<file path="src/rtl/arm_pkg.sv">
// Shared definitions for the ARM pipeline SRAM paths.
// Latency: n/a (types and constants only).
// Backpressure: n/a.
package arm_pkg;

    typedef enum logic [1:0] {
        IDLE = 2'd0,
        LOW  = 2'd1,
        HIGH = 2'd2,
        DONE = 2'd3
    } mem_state_t;

    localparam int MEM_BASE_DEF = 1024;
    localparam int SRAM_AW_DEF  = 18;
    localparam int WORD_W       = 32;
    localparam int HALF_W       = 16;

endpackage

</file>
<file path="src/rtl/sram_wait_counter.sv">
// Wait-state counter for one SRAM halfword phase; raises last on the final hold cycle.
// Latency: last asserts WAIT_CYCLES-1 ticks after load.
// Backpressure: none; saturates at the last count instead of wrapping.
// Ports: clk/rst, load (clear to zero), tick (advance), last (final cycle of the phase).
module sram_wait_counter #(
    parameter int WAIT_CYCLES = 3
) (
    input  logic clk,
    input  logic rst,
    input  logic load,
    input  logic tick,
    output logic last
);

    localparam int CW = $clog2(WAIT_CYCLES + 1);

    logic [CW-1:0] cnt;

    always_ff @(posedge clk or posedge rst) begin
        if (rst) begin
            cnt <= '0;
        end else if (load) begin
            cnt <= '0;
        end else if (tick && !last) begin
            cnt <= cnt + 1'b1;
        end
    end

    assign last = (cnt == CW'(WAIT_CYCLES - 1));

endmodule

</file>
<file path="src/rtl/mem_sram_stage.sv">
// ARM MEM stage: moves 32-bit words to/from a 16-bit async SRAM as two halfword phases.
// Latency: request in IDLE at cycle 0, DONE (ready=1, data valid) at cycle 2*WAIT_CYCLES+1.
// Backpressure: ready drops combinationally with a new request and freezes the pipeline until DONE.
// Ports: MEM_R_EN_MEM/MEM_W_EN_MEM/alu_res_MEM/val_Rm_MEM from EXE/MEM; data/ready to MEM/WB and
//        hazard logic; SRAM_* drive the external halfword SRAM (DQ split into in/out/oe).
module mem_sram_stage
    import arm_pkg::*;
#(
    parameter int WAIT_CYCLES = 3,
    parameter int MEM_BASE    = MEM_BASE_DEF,
    parameter int SRAM_AW     = SRAM_AW_DEF
) (
    input  logic               clk,
    input  logic               rst,
    input  logic               MEM_R_EN_MEM,
    input  logic               MEM_W_EN_MEM,
    input  logic [31:0]        alu_res_MEM,
    input  logic [31:0]        val_Rm_MEM,
    output logic [31:0]        data,
    output logic               ready,
    output logic [SRAM_AW-1:0] SRAM_ADDR,
    output logic [15:0]        SRAM_DQ_OUT,
    input  logic [15:0]        SRAM_DQ_IN,
    output logic               SRAM_DQ_OE,
    output logic               SRAM_WE_N
);

    // With a single-cycle phase there is no cycle left to raise WE_N early.
    localparam bit SINGLE = (WAIT_CYCLES == 1);

    mem_state_t state, next_state;

    logic                 req;
    logic [31:0]          word_off;
    logic [SRAM_AW-2:0]   idx_q;
    logic [WORD_W-1:0]    wdat_q;
    logic                 op_wr_q;
    logic                 cnt_load;
    logic                 cnt_last;
    logic                 unused_bits;

    assign req      = MEM_R_EN_MEM | MEM_W_EN_MEM;
    assign word_off = (alu_res_MEM - 32'(MEM_BASE)) >> 2;
    assign unused_bits = ^word_off[31:SRAM_AW-1];

    // State register
    always_ff @(posedge clk or posedge rst) begin
        if (rst) begin
            state <= IDLE;
        end else begin
            state <= next_state;
        end
    end

    // Next-state logic
    always_comb begin
        next_state = state;
        case (state)
            IDLE:    if (req)      next_state = LOW;
            LOW:     if (cnt_last) next_state = HIGH;
            HIGH:    if (cnt_last) next_state = DONE;
            DONE:    next_state = IDLE;
            default: next_state = IDLE;
        endcase
    end

    // Counter restarts on every phase entry; it idles cleared outside the phases.
    assign cnt_load = (state != next_state) || (state == IDLE) || (state == DONE);

    sram_wait_counter #(
        .WAIT_CYCLES(WAIT_CYCLES)
    ) u_wait (
        .clk  (clk),
        .rst  (rst),
        .load (cnt_load),
        .tick (1'b1),
        .last (cnt_last)
    );

    // Output decode from state and latched request
    always_comb begin
        ready       = 1'b0;
        SRAM_ADDR   = {idx_q, 1'b0};
        SRAM_DQ_OUT = wdat_q[HALF_W-1:0];
        SRAM_DQ_OE  = 1'b0;
        SRAM_WE_N   = 1'b1;
        case (state)
            IDLE: ready = ~req;
            LOW: begin
                SRAM_DQ_OE = op_wr_q;
                // WE_N rises on the last hold cycle so address/data outlast the write pulse.
                SRAM_WE_N  = ~(op_wr_q & (~cnt_last | SINGLE));
            end
            HIGH: begin
                SRAM_ADDR   = {idx_q, 1'b1};
                SRAM_DQ_OUT = wdat_q[WORD_W-1:HALF_W];
                SRAM_DQ_OE  = op_wr_q;
                SRAM_WE_N   = ~(op_wr_q & (~cnt_last | SINGLE));
            end
            DONE: ready = 1'b1;
            default: ready = 1'b0;
        endcase
    end

    // Request latch: only sampled in IDLE; write wins when both enables are set.
    always_ff @(posedge clk or posedge rst) begin
        if (rst) begin
            idx_q   <= '0;
            wdat_q  <= '0;
            op_wr_q <= 1'b0;
        end else if (state == IDLE && req) begin
            idx_q   <= word_off[SRAM_AW-2:0];
            wdat_q  <= val_Rm_MEM;
            op_wr_q <= MEM_W_EN_MEM;
        end
    end

    // Load result, captured halfword by halfword on the last cycle of each read phase.
    always_ff @(posedge clk or posedge rst) begin
        if (rst) begin
            data <= '0;
        end else if (!op_wr_q && cnt_last) begin
            if (state == LOW) begin
                data[HALF_W-1:0] <= SRAM_DQ_IN;
            end else if (state == HIGH) begin
                data[WORD_W-1:HALF_W] <= SRAM_DQ_IN;
            end
        end
    end

endmodule

</file>
<file path="config.mk">
export PLATFORM = ihp-sg13g2
export DESIGN_NAME = mem_sram_stage
export DESIGN_NICKNAME = d
export VERILOG_FILES = /design/src/rtl/arm_pkg.sv /design/src/rtl/sram_wait_counter.sv /design/src/rtl/mem_sram_stage.sv
export SDC_FILE = /design/constraint.sdc
export NUM_CORES = 1
export LEC_CHECK = 0
export CORE_ASPECT_RATIO = 1.25
export CORE_UTILIZATION = 40
export DETAILED_ROUTE_END_ITERATION = 10
export DONT_BUFFER_PORTS = 1
export PLACE_DENSITY_LB_ADDON = 0.15
export SYNTH_ARGS = -nofsm -noshare
export SYNTH_HDL_FRONTEND = slang
export SYNTH_HIERARCHICAL = 1
export SYNTH_SLANG_ARGS = --single-unit
</file>
<file path="constraint.sdc">
create_clock -name clk -period 2.1 [get_ports clk]
set_input_delay 0.21 -clock clk [delete_from_list [all_inputs] [get_ports clk]]
set_output_delay 0.21 -clock clk [all_outputs]
set_load 0.02 [all_outputs]
</file>
==> metrics, run 1 <==
post-synthesis cell type count=27; DR iter-0 viols=68; num rows=37; fin nets=378; R2R depth=5; setup TNS=0 ps; most frequent cells in the layout=mux2_1, dfrbpq_1, buf_1, buf_16, inv_1; wire per inst=38.7 microns; H-tree depth=4; via count=1922; Post-DRT Antenna Nets=0; Die Footprint=0.0267 sq mm; n_diodes=0; Max Cap Viol=0; Syn Std Cell Area=0.00658 sq mm; CTS sink cnt=86; All-Layer GR Usage=6.07%; initial antenna violation count=0; endpoints failing setup=0; layout cell share with drive strength beyond 1=8.94%; Max Freq=0.630 GHz; Comb power frac=17.5%; pwr dens=874 mW/mm^2; crit start category=flip-flop; critical path peak fanout=8; I/O pin count=153; Final GP Congestion=0.533; sequential share of the synthesized area=64.1%; number of fill cells in the layout=870; CTS clk-pin slew, worst paths=30 ps; Synth Register Bits=86; Net Sw Frac=23.3%; Setup Crit Path Kind=flip-flop to output pin; first-pass GRT wire length=16900 microns; Slew Limit Headroom=86.3%; crit share post-route=75.6%; vias per inst=6.36; Final Max Slew Viols=0; Setup crit end kind=output pin; Hold Path Stages=1; FF-to-FF Start=u_wait/cnt[1]$_DFFE_PP0P_; Initial Utilization=41.2%; die extent in x=150 microns; Synth Instances=248; Post-DP HPWL=9440 microns; drt pass-1 iters=4; final WL=11700 microns; sequential share of power=57.4%; CTS tree=done; Crit path arrival time=1380 ps; failing checks=max-fanout violations; Hold Path Class=input port to flip-flop; Non-Filler Instances=302; Tot Pwr=6.63 mW; gr ovfl total=0; largest net degree at the start of global routing=17; Num CTS Buffers=17; worst slew pin tran=344 ps; max-fanout violation count=1; Reg-to-Reg End=data[6]$_DFFE_PP0P_; crit path time final=1590 ps; IO Port Bufs=0; # DRC=0; switching pwr=1.55 mW; Clock Tree Buf Depth=2; Core Footprint=0.0160 sq mm; Setup Skew=6.93 ps; Crit path required time=1890 ps; most common cell after layout, fill and taps aside=mux2_1; vias in the first global route=2152; Hold EP=wdat_q[31]$_DFFE_PP0P_; CTS Root Cell=buf_8; Synth-to-Final Area Change=15.4%; Hold Violations, Final=0; synth warn=4; static leakage=583 nW; RSZ-0062 raised after global routing=false; reg2reg setup slack=750 ps; Int Power=5.08 mW; min-delay src=val_Rm_MEM[31]; placed cell count=270; insertion delay to the later sink of the worst-skew pair=300 ps; VDD IR max=0.00630 V; Syn Area/Cell=26.5 sq um; Clk pwr share=25.1%; outcome=finished with violations; Die H=178 microns; Tapcells=0; Post-CTS Resized=0
-- state kept, by name, summed over array words and instances (netlist names) --
signal      cells
op_wr_q         1
state           2
u_wait/cnt      2
idx_q          17
wdat_q         32
data           32
-- power groups by stage --
stage	clock, mW	sequential [mW]	combinational (mW)
after floorplan	0	3.72	1.00
after global placement	0	3.85	1.16
after detailed placement	0	3.85	1.17
after CTS	1.69	3.84	1.18
after global routing	1.76	3.89	1.27
final	1.66	3.81	1.16
-- per-layer routing --
metal	global-route usage, %	up-vias	wire length (microns)
Metal2	14.0	880	5980
Metal3	10.6	4	5690
Metal4	0	0	29
Metal5	0	-	0
Metal1	-	1038	-
-- synth_stat cells --
cell type	number	area (sq um)
o21ai_1	12	109
nor2b_1	2	18.1
tiehi	1	7.26
inv_4	1	10.9
a21oi_1	1	9.07
xnor2_1	4	58.1
nor4_1	1	10.9
nand2b_2	2	29.0
nand2_1	12	87.1
nand3b_1	1	12.7
buf_2	1	9.07
dfrbpq_1	86	4210
inv_1	4	21.8
nor3_2	1	16.3
nand3_1	1	9.07
mux2_1	90	1630
xor2_1	5	72.6
a21o_1	3	38.1
nor2_2	1	10.9
or2_1	1	9.07
nor4_2	1	21.8
nor2_1	4	29.0
buf_1	7	50.8
nor3_1	2	18.1
buf_8	2	47.2
nand2b_1	1	9.07
buf_4	1	14.5
-- timing repair --
item	4_1_cts	5_1_grt
setup buffers	0	0
hold endpoints to repair	1	4
hold buffers	1	4
-- stage by stage --
| stage | utilization [%] | setup slack (ps) | instance area, sq um | hold slack (ps) |
|---|---|---|---|---|
| 6_report | 47.5 | 513 | 7590 | 39.4 |
| 4_1_cts | 47.1 | 479 | 7520 | 24.2 |
| 5_1_grt | 47.5 | 382 | 7590 | 1.44 |
| 3_3_place_gp | 41.9 | 731 | 6700 | 298 |
| 2_1_floorplan | - | 227 | 6590 | 292 |
| 3_5_place_dp | 41.9 | 737 | 6700 | 310 |
-- cell type report --
| type | count | area [sq um] | area share [%] |
|---|---|---|---|
| Clock inverter | 10 | 54.4 | 0.718 |
| Tie cell | 3 | 21.8 | 0.287 |
| Timing Repair Buffer | 36 | 314 | 4.14 |
| Multi-Input combinational cell | 145 | 2200 | 29.0 |
| Clock buffer | 17 | 749 | 9.88 |
| Sequential cell | 86 | 4210 | 55.5 |
| Inverter | 5 | 32.7 | 0.431 |
-- worst max-delay path by stage --
stage,from,end,slack (ps)
floorplan,rst,data[0]$_DFFE_PP0P_,230
detailed placement,u_wait/cnt[1]$_DFFE_PP0P_,data[0]$_DFFE_PP0P_,740
global placement,u_wait/cnt[1]$_DFFE_PP0P_,data[0]$_DFFE_PP0P_,730
finish,state[0]$_DFF_PP0_,SRAM_DQ_OUT[7],510
CTS,state[0]$_DFF_PP0_,SRAM_DQ_OUT[7],480
global route,state[0]$_DFF_PP0_,SRAM_DQ_OUT[7],380
-- worst max-delay path, stage by stage, from the launching register on --
cell	delay [ps]
dfrbpq_1	210
nand2b_2	210
inv_4	60
buf_1	290
mux2_1	300
-- kinds of logic (layout without fill, tap and decap cells) --
family,after synthesis,in the layout,share of synthesized area (%)
multiplexers,90,90,24.8
flip-flops,86,86,64.1
AND/OR/NAND/NOR,30,30,4.28
AO/OA/AOI/OAI,16,16,2.37
buffers and inverters,16,68,2.35
XOR/XNOR,9,9,1.99
other,1,3,0.110
(Power assumes the default switching activity.)
==> run 2, diff against run 1 <==
Settings changed: ABC_AREA set to 1.
Clock period 2.1 ns to 1.59 ns, I/O delays scaled along.
==> metrics, run 2 <==
outcome=finished with violations; failing checks=max-fanout violations; CTS clk-pin slew, worst paths=30 ps; DR iter-0 viols=86; Crit path required time=1430 ps; CTS tree=done; Largest regs=data (32), wdat_q (32), idx_q (17); CTS Root Cell=buf_8; Routed Metal3 length=6110 microns; # DRC=0; Syn Std Cell Area=0.00671 sq mm; Hold Path Class=input port to flip-flop; Num CTS Buffers=17; Global Route Metal2 Usage=16.1%; sequential share of the synthesized area=62.8%; VDD IR max=0.0152 V; crit path time final=1390 ps; final hold slack=27.1 ps; area leader, netlist=dfrbpq_1; number of fill cells in the layout=855; setup TNS=0 ps; crit share post-route=87.5%; Core Footprint=0.0161 sq mm; most frequent cells in the layout=dfrbpq_1, dlygate4sd3_1, inv_1, nand2_1, buf_1; All-Layer GR Usage=6.72%; Synth top area share=62.8%; Metal3 usage=11.3%; endpoints failing setup=0; insertion delay to the later sink of the worst-skew pair=290 ps; setup ws final=198 ps; most common flop cell mapped by yosys=dfrbpq_1; Metal4 GRT Util=0%; Synth-to-Final Area Change=29.4%; num rows=37; wire per inst=27.1 microns; placed cell count=398; Max Freq=0.719 GHz; Setup Crit Path Kind=flip-flop to output pin; via count=2701; Initial Utilization=41.6%; Setup Skew=4.87 ps; GRT busiest layer=Metal2; gr ovfl total=0; Metal4 Routed Length=36 microns; Synth Register Bits=86; CTS sink cnt=86; Synth Instances=369; Final GP Congestion=0.538; n_diodes=0; Setup crit end kind=output pin; Syn Area/Cell=18.2 sq um; Crit path arrival time=1230 ps; most common cell after layout, fill and taps aside=dfrbpq_1; Multi-input gate area=0.00204 sq mm; vias per inst=5.58; first-pass GRT wire length=20100 microns; I/O pin count=153; largest net degree at the start of global routing=17; Post-DP HPWL=10000 microns; worst slew pin tran=288 ps; post-synthesis cell type count=21; RSZ-0062 raised after global routing=false; most area-consuming cells after synthesis=dfrbpq_1, mux2_1, nand2_1; crit start category=flip-flop; top post-synthesis cells by count=dfrbpq_1, nand2_1, inv_1; critical path peak fanout=8; synth warn=4; Setup WS pre-CTS=330 ps; pwr dens=986 mW/mm^2; Layout Utilization=53.9%; vias in the first global route=2954; Final Max Slew Viols=0; static leakage=539 nW; initial antenna violation count=0; die extent in x=151 microns; Post-DRT Antenna Nets=0; FF/Latch Area=0.00421 sq mm; drt pass-1 iters=4; Slew Limit Headroom=88.5%; fin nets=560; top-count cell post-synth=dfrbpq_1; Non-Filler Instances=484; final WL=13100 microns; Metal2 WL=6980 microns; Max Cap Viol=0; Tapcells=0; IO Port Bufs=0; Die Footprint=0.0271 sq mm; Die H=180 microns; Hold Violations, Final=0; max-fanout violation count=1; layout cell share with drive strength beyond 1=6.20%; H-tree depth=4; Clock Tree Buf Depth=2
-- run 2: cell count changes in the layout (fill, tap and decap cells not counted), moves of 15 or more --
cell / before / now
inv_1: 14 / 57
buf_1: 27 / 42
nor2_1: 4 / 36
o21ai_1: 12 / 36
a21oi_1: 1 / 36
nand2_1: 12 / 52
dlygate4sd3_1: 5 / 59
mux2_1: 90 / 26
-- run 2: what timing repair did --
action                                  in CTS  in global routing
gates resized for setup                      1                  1
hold endpoints to repair                    75                  1
endpoints found under the setup margin       1                 12
gates cloned                                 0                  0
hold buffers                                58                  1
setup buffers                                0                  0
-- run 2: kinds of logic after synthesis --
| logic type | share of synthesized area [%] |
|---|---|
| and+or+nand+nor | 12.3 |
| muxes | 7.03 |
| other | 0.108 |
| DFF | 62.8 |
| xor gates and xnor gates | 0.433 |
| AOI/OAI and AO/OA | 10.7 |
| buffers and inverters | 6.65 |
-- run 2: cell type report --
class	count	share of cell area (%)
flip-flops and latches	86	48.5
multi-input cells	211	23.5
repair buffers	106	15.1
clock buffers	17	8.63
inverters	51	3.28
clock inverters	10	0.627
tie cells	3	0.251
-- run 2: through the flow --
stage	area [sq um]	total power, mW
after floorplan	6720	5.88
after global placement	6910	6.30
after detailed placement	6910	6.34
after CTS	8660	8.65
after global routing	8680	8.96
final	8680	8.55
-- run 2: worst paths after layout --
kind	to	from	slack (ps)	cells past startpoint
setup / recovery	SRAM_DQ_OUT[13]	state[1]$_DFF_PP0_	200	6
hold / removal	idx_q[15]$_DFFE_PP0P_	alu_res_MEM[17]	30	2
setup reg to reg	idx_q[0]$_DFFE_PP0P_	state[0]$_DFF_PP0_	480	5
hold reg to reg	wdat_q[27]$_DFFE_PP0P_	wdat_q[27]$_DFFE_PP0P_	290	2
max in group asynchronous	state[0]$_DFF_PP0_	rst	990	3
min in group asynchronous	data[2]$_DFFE_PP0P_	rst	70	1
-- run 2: metal layers --
layer   vias to the layer above  share of wire (%)
Metal1                     1477                  -
Metal2                     1218                 53
Metal3                        6                 47
Metal4                        0               0.27
Metal5                        -                  0
-- run 2: critical path, stage by stage, from the launching register on --
cell and delay, ps:
dfrbpq_1 180, inv_1 40, nor2_1 100, buf_2 170, buf_1 180, nor2_1 60
a21oi_1 200
-- run 2: report_power, final --
group | total [mW] | internal [mW] | switching, mW
Combinational | 1.61 | 0.703 | 0.904
Clock | 2.19 | 1.52 | 0.670
Sequential | 4.75 | 4.16 | 0.597
Total | 8.55 | 6.38 | 2.17
==> run 3, diff against run 2 <==
Settings changed: ABC_AREA 1 to not set.
==> metrics, run 3 (same netlist as run 1, synthesis figures left out) <==
Clk pwr share=24.6%; CP max stage delay=290 ps; CTS clk-pin slew, worst paths=30 ps; switching pwr=2.07 mW; Hold Violations, Final=0; Largest regs=data (32), wdat_q (32), idx_q (17); Crit path required time=1430 ps; wire per inst=34.9 microns; failing checks=max-fanout violations; IO Port Bufs=0; VDD IR max=0.00791 V; Setup Crit Path Kind=flip-flop to output pin; Comb power frac=18.7%; R2R depth=5; insertion delay to the later sink of the worst-skew pair=300 ps; CTS sink cnt=86; Tot Pwr=8.89 mW; Die H=178 microns; number of fill cells in the layout=785; placed cell count=270; FF-to-FF Start=u_wait/cnt[1]$_DFFE_PP0P_; initial antenna violation count=0; Metal4 Routed Length=25 microns; Reg-to-Reg End=data[8]$_DFFE_PP0P_; Tapcells=0; Max Cap Viol=0; Final Max Slew Viols=0; die extent in x=150 microns; fin area=0.00855 sq mm; crit path max-delay cell type=mux2_1; Num CTS Buffers=17; Routed Metal3 length=5770 microns; CP endpoint=SRAM_DQ_OUT[5]; Metal2 WL=6720 microns; highest metal used=Metal4; RSZ-0062 raised after global routing=false; Setup Skew=6.41 ps; Net Sw Frac=23.3%; crit share post-route=89.5%; Final GP Congestion=0.537; setup TNS=0 ps; Critical Path Source=state[0]$_DFF_PP0_; outcome=finished with violations; delay-heaviest family, CP=multiplexers; Area after DPL=0.00675 sq mm; Non-Filler Instances=358; vias per inst=5.89; crit path time final=1420 ps; Setup crit end kind=output pin; num rows=37; critical path peak fanout=7; drt pass-1 iters=4; Layout Utilization=53.5%; Max Freq=0.703 GHz; fin nets=434; reg2reg setup slack=360 ps; DR iter-0 viols=54; first-pass GRT wire length=18400 microns; Clock Tree Buf Depth=2; Initial Utilization=41.2%; I/O pin count=153; static leakage=549 nW; final WL=12500 microns; All-Layer GR Usage=6.52%; vias in the first global route=2419; Die Footprint=0.0267 sq mm; Post-DRT Antenna Nets=0; CTS Root Cell=buf_8; min-delay src=alu_res_MEM[14]; Core Footprint=0.0160 sq mm; Slew Limit Headroom=86.0%; Int Power=6.82 mW; sequential share of power=56.7%; pwr dens=1040 mW/mm^2; Crit path arrival time=1260 ps; CP Cell Sequence=nand2b_2 -> inv_4 -> buf_1 -> mux2_1; endpoints failing setup=0; max-fanout violation count=1; n_diodes=0; Hold Path Class=input port to flip-flop; # DRC=0; Stages on worst setup path=4; via count=2110; WP buf/inv=2; most common cell after layout, fill and taps aside=mux2_1; layout cell share with drive strength beyond 1=8.66%; CTS tree=done; most frequent cells in the layout=mux2_1, dfrbpq_1, dlygate4sd3_1, buf_1, buf_16; largest net degree at the start of global routing=17; Synth-to-Final Area Change=30.0%; gr ovfl total=0; H-tree depth=4; crit start category=flip-flop; worst slew pin tran=351 ps; Post-DP HPWL=9340 microns
## run 3: cell count changes in the layout (fill, tap and decap cells not counted), sizes merged, moves of 24 or more
cell / delta
mux2: +64
nand2: -42
a21oi: -35
nor2: -32
inv: -46
o21ai: -24
## run 3: layout make-up
cell class | count | area, sq um | share of cell area [%]
Clock buffer | 17 | 749 | 8.76
Timing Repair Buffer | 92 | 1280 | 14.9
Inverter | 5 | 34.5 | 0.403
Clock inverter | 10 | 54.4 | 0.637
Sequential cell | 86 | 4210 | 49.3
Tie cell | 3 | 21.8 | 0.255
Multi-Input combinational cell | 145 | 2200 | 25.7
## run 3: power by group through the flow
stage	combinational (mW)	clock, mW	sequential [mW]
6_report	1.66	2.19	5.04
5_1_grt	1.81	2.32	5.15
4_1_cts	1.69	2.24	5.07
3_5_place_dp	1.59	0	5.08
3_3_place_gp	1.57	0	5.09
2_1_floorplan	1.32	0	4.90
## run 3: how the worst min path moves through the flow
stage | end | slack [ps] | cells past startpoint
floorplan | idx_q[8]$_DFFE_PP0P_ | 240 | 1
global placement | idx_q[8]$_DFFE_PP0P_ | 250 | 1
detailed placement | idx_q[8]$_DFFE_PP0P_ | 260 | 1
CTS | u_wait/cnt[0]$_DFFE_PP0P_ | 2 | 1
global route | idx_q[12]$_DFFE_PP0P_ | 20 | 2
finish | idx_q[12]$_DFFE_PP0P_ | 20 | 2
## run 3: metrics by stage
| stage | setup slack [ps] | hold slack [ps] |
|---|---|---|
| after CTS | 35.3 | 2.42 |
| after floorplan | 477 | 241 |
| after global routing | 24.6 | 15.7 |
| final | 167 | 21.4 |
| after global placement | 363 | 246 |
| after detailed placement | 361 | 259 |
## run 3: repair_timing
| item | in CTS | in global routing |
|---|---|---|
| setup buffers | 0 | 0 |
| resized for setup | 0 | 1 |
| hold buffers | 59 | 2 |
| endpoints found under the setup margin | 0 | 7 |
| hold endpoints to repair | 75 | 3 |
## run 3: layer usage
| layer | GRT usage [%] | vias up |
|---|---|---|
| Metal1 | - | 1144 |
| Metal2 | 16.1 | 955 |
| Metal3 | 10.5 | 11 |
| Metal4 | 0 | 0 |
| Metal5 | 0 | - |
